`config.mk`:
```
export PLATFORM = ihp-sg13g2
export DESIGN_NAME = stack_unit
export DESIGN_NICKNAME = d
export VERILOG_FILES = /design/src/rtl/stack_pkg.sv /design/src/rtl/stack_ram.sv /design/src/rtl/stack_unit.sv
export SDC_FILE = /design/constraint.sdc
export NUM_CORES = 1
export LEC_CHECK = 0
export BUFFER_PORTS_ARGS = -buffer_cell sg13g2_buf_2
export CAP_MARGIN = 20
export CORE_MARGIN = 24
export CORE_UTILIZATION = 45
export CTS_BUF_LIST = sg13g2_buf_16
export CTS_CLUSTER_DIAMETER = 60
export CTS_CLUSTER_SIZE = 8
export DETAILED_ROUTE_END_ITERATION = 8
export HOLD_SLACK_MARGIN = 0.1
export PLACE_DENSITY = 0.68
export SETUP_SLACK_MARGIN = 0.5
export SLEW_MARGIN = 25
export SYNTH_ARGS = -nofsm -noshare
export SYNTH_HDL_FRONTEND = slang
export SYNTH_SLANG_ARGS = --single-unit
```
`constraint.sdc`:
```
create_clock -name clk -period 3.65 [get_ports clk]
set_clock_uncertainty 0.1 [all_clocks]
set_input_delay 0 -clock clk [delete_from_list [all_inputs] [get_ports clk]]
set_output_delay 0 -clock clk [all_outputs]
set_load 0.03 [all_outputs]
```
`src/rtl/stack_pkg.sv`:
```
// rtl/stack_pkg.sv - shared defaults, count width helper and op encoding for the operand stack
package stack_pkg;

    localparam int STACK_WIDTH = 8;
    localparam int STACK_DEPTH = 16;

    function automatic int count_w(input int depth);
        return $clog2(depth + 1);
    endfunction

    typedef logic [$clog2(STACK_DEPTH + 1)-1:0] count_t;

    typedef enum logic [1:0] {
        OP_NONE,
        OP_PUSH,
        OP_POP,
        OP_REPL
    } stack_op_e;

endpackage

```
`src/rtl/stack_ram.sv`:
```
// rtl/stack_ram.sv - DEPTH x WIDTH register array, one sync write port, one async read port
module stack_ram #(
    parameter int WIDTH = 8,
    parameter int DEPTH = 16,
    parameter int AW    = $clog2(DEPTH)
) (
    input  logic             clk,
    input  logic             we,
    input  logic [AW-1:0]    wr_addr,
    input  logic [WIDTH-1:0] wr_data,
    input  logic [AW-1:0]    rd_addr,
    output logic [WIDTH-1:0] rd_data
);

    logic [WIDTH-1:0] mem [DEPTH];

    always_ff @(posedge clk) begin
        if (we) begin
            mem[wr_addr] <= wr_data;
        end
    end

    assign rd_data = mem[rd_addr];

endmodule

```
`src/rtl/stack_unit.sv`:
```
// rtl/stack_unit.sv - operand stack with registered top-of-stack, depth and sticky error flags
module stack_unit
    import stack_pkg::*;
#(
    parameter int WIDTH = STACK_WIDTH,
    parameter int DEPTH = STACK_DEPTH
) (
    input  logic                        clk,
    input  logic                        rst,
    input  logic                        push,
    input  logic                        pop,
    input  logic [WIDTH-1:0]            din,
    input  logic                        err_clr,
    output logic [WIDTH-1:0]            tos,
    output logic [count_w(DEPTH)-1:0]   count,
    output logic                        empty,
    output logic                        full,
    output logic                        overflow,
    output logic                        underflow
);

    localparam int CW = count_w(DEPTH);
    localparam int AW = $clog2(DEPTH);

    logic [CW-1:0]    count_q, count_d;
    logic [WIDTH-1:0] tos_q, tos_d;
    logic             overflow_q, overflow_d;
    logic             underflow_q, underflow_d;

    stack_op_e        op;
    logic             set_ovf, set_unf;
    logic             empty_w, full_w;
    logic [AW-1:0]    ptr, wr_addr, rd_addr;
    logic [WIDTH-1:0] rd_data;
    logic             ram_we;

    assign empty_w = (count_q == '0);
    assign full_w  = (count_q == CW'(DEPTH));

    always_comb begin
        op      = OP_NONE;
        set_ovf = 1'b0;
        set_unf = 1'b0;
        case ({push, pop})
            2'b10: if (full_w) set_ovf = 1'b1; else op = OP_PUSH;
            2'b01: if (empty_w) set_unf = 1'b1; else op = OP_POP;
            2'b11: begin
                if (empty_w) begin
                    op      = OP_PUSH;
                    set_unf = 1'b1;
                end else begin
                    op = OP_REPL;
                end
            end
            default: ;
        endcase
    end

    // Modular pointer math: when full and DEPTH is a power of two, ptr wraps to 0
    // and ptr-1 / ptr-2 still land on the top two slots.
    assign ptr     = count_q[AW-1:0];
    assign wr_addr = (op == OP_REPL) ? ptr - AW'(1) : ptr;
    assign rd_addr = ptr - AW'(2);
    assign ram_we  = (op == OP_PUSH) || (op == OP_REPL);

    stack_ram #(
        .WIDTH(WIDTH),
        .DEPTH(DEPTH),
        .AW   (AW)
    ) u_ram (
        .clk    (clk),
        .we     (ram_we),
        .wr_addr(wr_addr),
        .wr_data(din),
        .rd_addr(rd_addr),
        .rd_data(rd_data)
    );

    always_comb begin
        count_d = count_q;
        tos_d   = tos_q;
        case (op)
            OP_PUSH: begin
                count_d = count_q + CW'(1);
                tos_d   = din;
            end
            OP_REPL: tos_d = din;
            OP_POP: begin
                count_d = count_q - CW'(1);
                tos_d   = (count_q == CW'(1)) ? '0 : rd_data;
            end
            default: ;
        endcase
        overflow_d  = (overflow_q  & ~err_clr) | set_ovf;
        underflow_d = (underflow_q & ~err_clr) | set_unf;
    end

    always_ff @(posedge clk or negedge rst) begin
        if (!rst) begin
            count_q     <= '0;
            tos_q       <= '0;
            overflow_q  <= 1'b0;
            underflow_q <= 1'b0;
        end else begin
            count_q     <= count_d;
            tos_q       <= tos_d;
            overflow_q  <= overflow_d;
            underflow_q <= underflow_d;
        end
    end

    assign tos       = tos_q;
    assign count     = count_q;
    assign empty     = empty_w;
    assign full      = full_w;
    assign overflow  = overflow_q;
    assign underflow = underflow_q;

endmodule

```
* After elaboration in Yosys (flattened, before gate mapping) *
Memories as Yosys holds them, arrays and structs flattened.
Index checks and enable logic that the tools add are counted.

operators by class
  div/mod/pow operators = 0
  add/sub/neg operators = 4
  reduce and logical (&&, ||, !) cells = 6
  equal/unequal tests = 8
  magnitude comparators = 0
  shifts and indexed selects = 0
  bitwise logic cells = 5
  $mul = 0
  multiplexer cells = 14

operator list
  kind                 count
  $pmux 8 s2           1
  $pmux 5 s2           1
  $eq 2x2->1 const B   4
  $mux 8               1
  $mux 1               7
  $pmux 2 s3           1
  $add 5x1->5 const B  1
  $eq 5x1->1 const B   1
  $eq 5x5->1 const B   1
  $logic_not 5->1      1
  $sub 5x1->5 const B  1
  $eq 2x1->1 const B   2
  $mux 2               2
  $mux 4               1
  $reduce_bool 2->1    2
  $reduce_or 2->1      2
  $sub 4x1->4 const B  1
  $sub 4x2->4 const B  1
  $and 1x1->1          2
  $or 1x1->1           2
  $logic_or 1x1->1     1
  $not 1->1            1

storage, ports and cells
  bits in latches = 0
  bits in writable memories = 128
  word-level logic and storage cells = 42
  bits of input ports = 13
  memories kept = 1
  flip-flop bits (word level) = 15
  output and inout bits = 17
  memory bits (read-only) = 0

memories
  name       depth  bits a word  rd ports  clocked after memory_dff  wr ports  line             RTL
  u_ram.mem  16     8            1         0                         1         stack_ram.sv:15  logic [WIDTH-1:0] mem [DEPTH];

* Longest topological paths before layout *
  word-level depth = 7
  mapped depth = 8
  gate-level depth less buffers = 5

* Cells and area by module *
A second synthesis with hierarchy kept.

second synthesis, totals
  cell total of the unflattened synthesis = 490
  area total of the unflattened synthesis = 12621.8 µm²

by module, submodules not included
  module      area an instance (µm²)  sequential area each (µm²)  instances  cells each
  stack_ram   10918.5                 6270.6                      1          386
  stack_unit  1703.3                  734.8                       1          104

* Worst setup path after synthesis *
Ideal clock, no wire load.

  path type = reg2reg
  from = register count_q[1] (netlist: count[1])
  to = register count_q[2] (netlist: count[2])
  path slack = 2170 ps
  cell stages (with the launch flop) = 7
  arrival = 1256 ps
  buffers on the path = 1
  setup time = 124 ps
  path through = dfrbpq_1 > buf_8 > nor4_2 > nor2b_1 > nor3_1 > a21o_1 > xnor2_1

between the ends
  word-level cells in the longest chain between the ends = 5
  elaborated cells between the ends (all ways) = 12
  classes of those cells = 2 x add/sub; 3 x eq/ne; 5 x mux; 2 x reduce/logical

ends and longest elaborated chain
  what                                             line                                RTL
  start, declared                                  stack_unit.sv:25                    logic [CW-1:0] count_q, count_d;
  start signal, assigned                           stack_unit.sv:105                   count_q <= count_d;
  $logic_not 5->1 (*)                              stack_unit.sv:37                    assign empty_w = (count_q == '0);
  net empty                                        stack_unit.sv:16                    output logic empty,
  $mux 2 (on tied branches)                        stack_unit.sv:48, stack_unit.sv:46
  $pmux 2 s3 (*)                                   stack_unit.sv:44                    case ({push, pop})
  $eq 2x2->1 or $eq 2x1->1 (tied branches)         stack_unit.sv:82                    case (op)
  $pmux 5 s2 or $reduce_bool 2->1 (tied branches)  n/a

The timed path passes the listed nets; every way through them passes the cells marked *.
A chain may end at the register's enable or synchronous reset.

* Final worst setup path *
  from = register count_q[1] (netlist: count[1])
  to = register tos_q[1] (netlist: tos[1])

between the ends
  word-level cells in the longest chain between the ends = 6
  elaborated cells between the ends (all ways) = 16
  classes of those cells = 1 x add/sub; 5 x eq/ne; 6 x mux; 3 x reduce/logical; 1 x memory

ends and longest elaborated chain
  what                                                  line               RTL
  branches (longest 6 deep; another with $mem_v2 16x8)  n/a
  end signal, assigned                                  stack_unit.sv:106  tos_q <= tos_d;
  end, declared                                         stack_unit.sv:26   logic [WIDTH-1:0] tos_q, tos_d;

Several ways; the timed one is not identified.

==> impl_results.md <==
- Post-synth top cells: 143 x dfrbpq_1, 133 x mux2_1, 68 x o21ai_1, 66 x nand2b_1, 45 x a22oi_1
- RSZ-0062 raised after global routing: false
- Post-DR vias/cell: 6.20
- Unique masters post-synth: 31
- CTS Buffer Depth: 3
- Final worst setup slack: around 1600 ps
- GR Overflow Total: 0
- Initial antenna violation count: 0
- Crit share post-route: 56.8%
- Worst R2R Path Depth: 6
- CP Cell Sequence: buf_1 > nor2_1 > nor2_1 > nor3_1 > nand3_1 > nand4_1
- Largest cells by area after synthesis: dfrbpq_1 54%, mux2_1 19%, o21ai_1 4.7%
- Critical path's largest stage delay: 560 ps
- PwrDens: ~470 nW/um^2
- P&R area growth vs syn: 27.7%
- Ys Warns: 1
- Core area: 28300 um^2
- Final hold violations: 0
- Antenna cell count: 0
- Mapped Cells: 664
- Die ar.: between 40000 and 50000 um^2
- Hold Path Stages: 3
- Metal3 wire length: 11500 um
- Synthesized area per cell: 19.6 um^2
- Die H: around 220 um
- Vias in the first global route: 5582
- Worst hold path class: input pin to flip-flop
- Sequential area share after synthesis: 53.8%
- CTS tree: done
- Share of cells above drive strength 1: 9.38%
- Remaining DRCs: 0
- Nets: 896
- RR Endpoint: tos[1]
- First-pass GRT wire length: 40100 um
- DR WL/cell: slightly below 30 um
- Setup WS pre-CTS: ~1600 ps
- Slew margin rel.: between 60% and 70%
- WP data required: between 3000 and 4000 ps
- Status: finished with violations
- Worst slew pin tran: just under 800 ps
- Starting Density: 46.1%
- Pleak: 866 nW
- Post_cts resized: 0
- N_taps: 0
- CP max stage cell: nor3_1
- Fillers: 1386
- Worst r2r src: count[1]
- Clk slew on worst S/H paths: 20 ps
- Tot GR Track Use: 7.38%
- Crit end category: flip-flop
- Clock sinks: 143
- Drt first pass iters: 4
- Root Buffer: buf_16
- Syn Std Cell Area: 13000 um^2
- DR iter-0 viols: 251
- Max H-tree Level: 5
- Count leader, synth: dfrbpq_1
- Largest area contributor in the netlist: dfrbpq_1
- Max frequency: 482 MHz
- Failing checks: max-fanout violations
- CTS buffer count: between 40 and 50
- RePlAce Congestion: 0.515
- Pins Over Slew Limit: 0
- Setup violators final: 0
- Die W: ~220 um
- Endpoint, Worst Hold: u_ram.mem[10][4]
- Final ANT Viol Nets: 0
- Synthesis-stage register bit count: 143
- Site row count: 44
- DR vias: 5558
- Area share of the largest cell type after synthesis: a little over half
- MaxCap Viol Count: 0
- Crit path DAT: 2130 ps
- Min Tclk post-route: 2070 ps
- Hold Startpoint: din[4]
- Crit-path most repeated cell: nor2_1
- Crit path max fanout: 8
- Primary FF master, synth: dfrbpq_1
- Clock Latency Late Sink: 290 ps
- Max-fanout violation count: 1
- Startpoint Class: flip-flop
- Num ports: 30
- TNS Setup: 0 ps
- Flop2flop setup slack: around 1600 ps
- Largest net degree at the start of global routing: 17
- Final WL: approximately 26000 um
- HPWL Detailed: 18700 um
- Wl on Metal2: 13300 um
- Input/output buffers: 29
- DR WL Metal4: approximately 1200 um
- Peak supply drop: around 0.0041 V
- Crit path kind: flip-flop to flip-flop
[final cells by class]
class	count	area, um^2	share of cell area, %
Sequential cell	143	7010	42.1
Tie cell	128	929	5.59
Inverter	8	43.5	0.262
Clock inverter	15	81.6	0.491
Timing Repair Buffer	107	956	5.75
Clock buffer	49	2220	13.4
Multi-Input combinational cell	446	5390	32.4
[flip-flops by register name (all words and copies together), names as in the netlist]
name,count
overflow,1
count,5
u_ram.mem,128
tos,8
underflow,1
[power breakdown]
group	internal, mW	switching [mW]
Sequential	3.14	0.279
Clock	1.95	0.675
Combinational	0.877	0.958
[metal layers]
metal	share of wire, %	global-route usage (%)	vias up
Metal2	51	18.2	2565
Metal5	0.34	0	-
Metal4	4.4	0.101	13
Metal1	-	-	2800
Metal3	44	11.9	180
[logic make-up after synthesis]
| kind of cell | count (synthesis) | share of synthesized area, % |
|---|---|---|
| AND/OR/NAND/NOR | 179 | 12.5 |
| flip-flops | 143 | 53.8 |
| multiplexers | 133 | 18.5 |
| AO/OA/AOI/OAI | 130 | 9.91 |
| buffers and inverters | 74 | 4.72 |
| XOR/XNOR | 4 | 0.446 |
| other | 1 | 0.0557 |
[worst max path at each step]
stage | to | slack (ps) | startpoint | depth (start not counted)
global route | u_ram.mem[9][4] | 1460 | count[0] | 7
detailed placement | u_ram.mem[13][6] | 1640 | count[3] | 7
CTS | u_ram.mem[13][1] | 1610 | count[3] | 7
global placement | tos[4] | 1690 | count[1] | 6
finish | tos[1] | 1580 | count[1] | 6
floorplan | count[2] | 2170 | count[1] | 6
[metrics by stage]
stage               hold slack, ps  std cells  power (mW)  area [um^2]  utilization [%]
global route                   200        896        8.19        16600             58.8
finish                         205        896        7.88        16600             58.8
floorplan                    -2.99        791        4.72        13900                -
CTS                            169        896        7.88        16600             58.8
global placement              96.3        818        5.15        14100             49.9
detailed placement            98.4        818        5.22        14100             49.9
[placed cells by master (no fill, tap or decap), drive strengths merged]
| cell | instances |
|---|---|
| and3 | 1 |
| buf | 142 |
| o21ai | 68 |
| nor2 | 21 |
| mux2 | 133 |
| nand4 | 12 |
| and2 | 1 |
| inv | 23 |
| nand3b | 1 |
| nor3 | 12 |
| a21oi | 11 |
| a221oi | 5 |
| nand3 | 19 |
| a21o | 1 |
| dlygate4sd3 | 14 |
| a22oi | 45 |
| nor2b | 12 |
| tiehi | 128 |
| nand2b | 66 |
| dfrbpq | 143 |
| nor4 | 6 |
| nand2 | 18 |
| or2 | 10 |
| xor2 | 1 |
| xnor2 | 3 |
[worst max-delay path: cells and delay by family (launching register included)]
family	cells	cell delay, ps
flip-flops	1	230
buffers and inverters	1	180
AND/OR/NAND/NOR	5	1430
[what timing repair did]
item                      CTS  global route
hold buffers               14             0
hold endpoints to repair  122             0
setup buffers               0             0
Note: power is estimated with default switching activity, not from simulation.
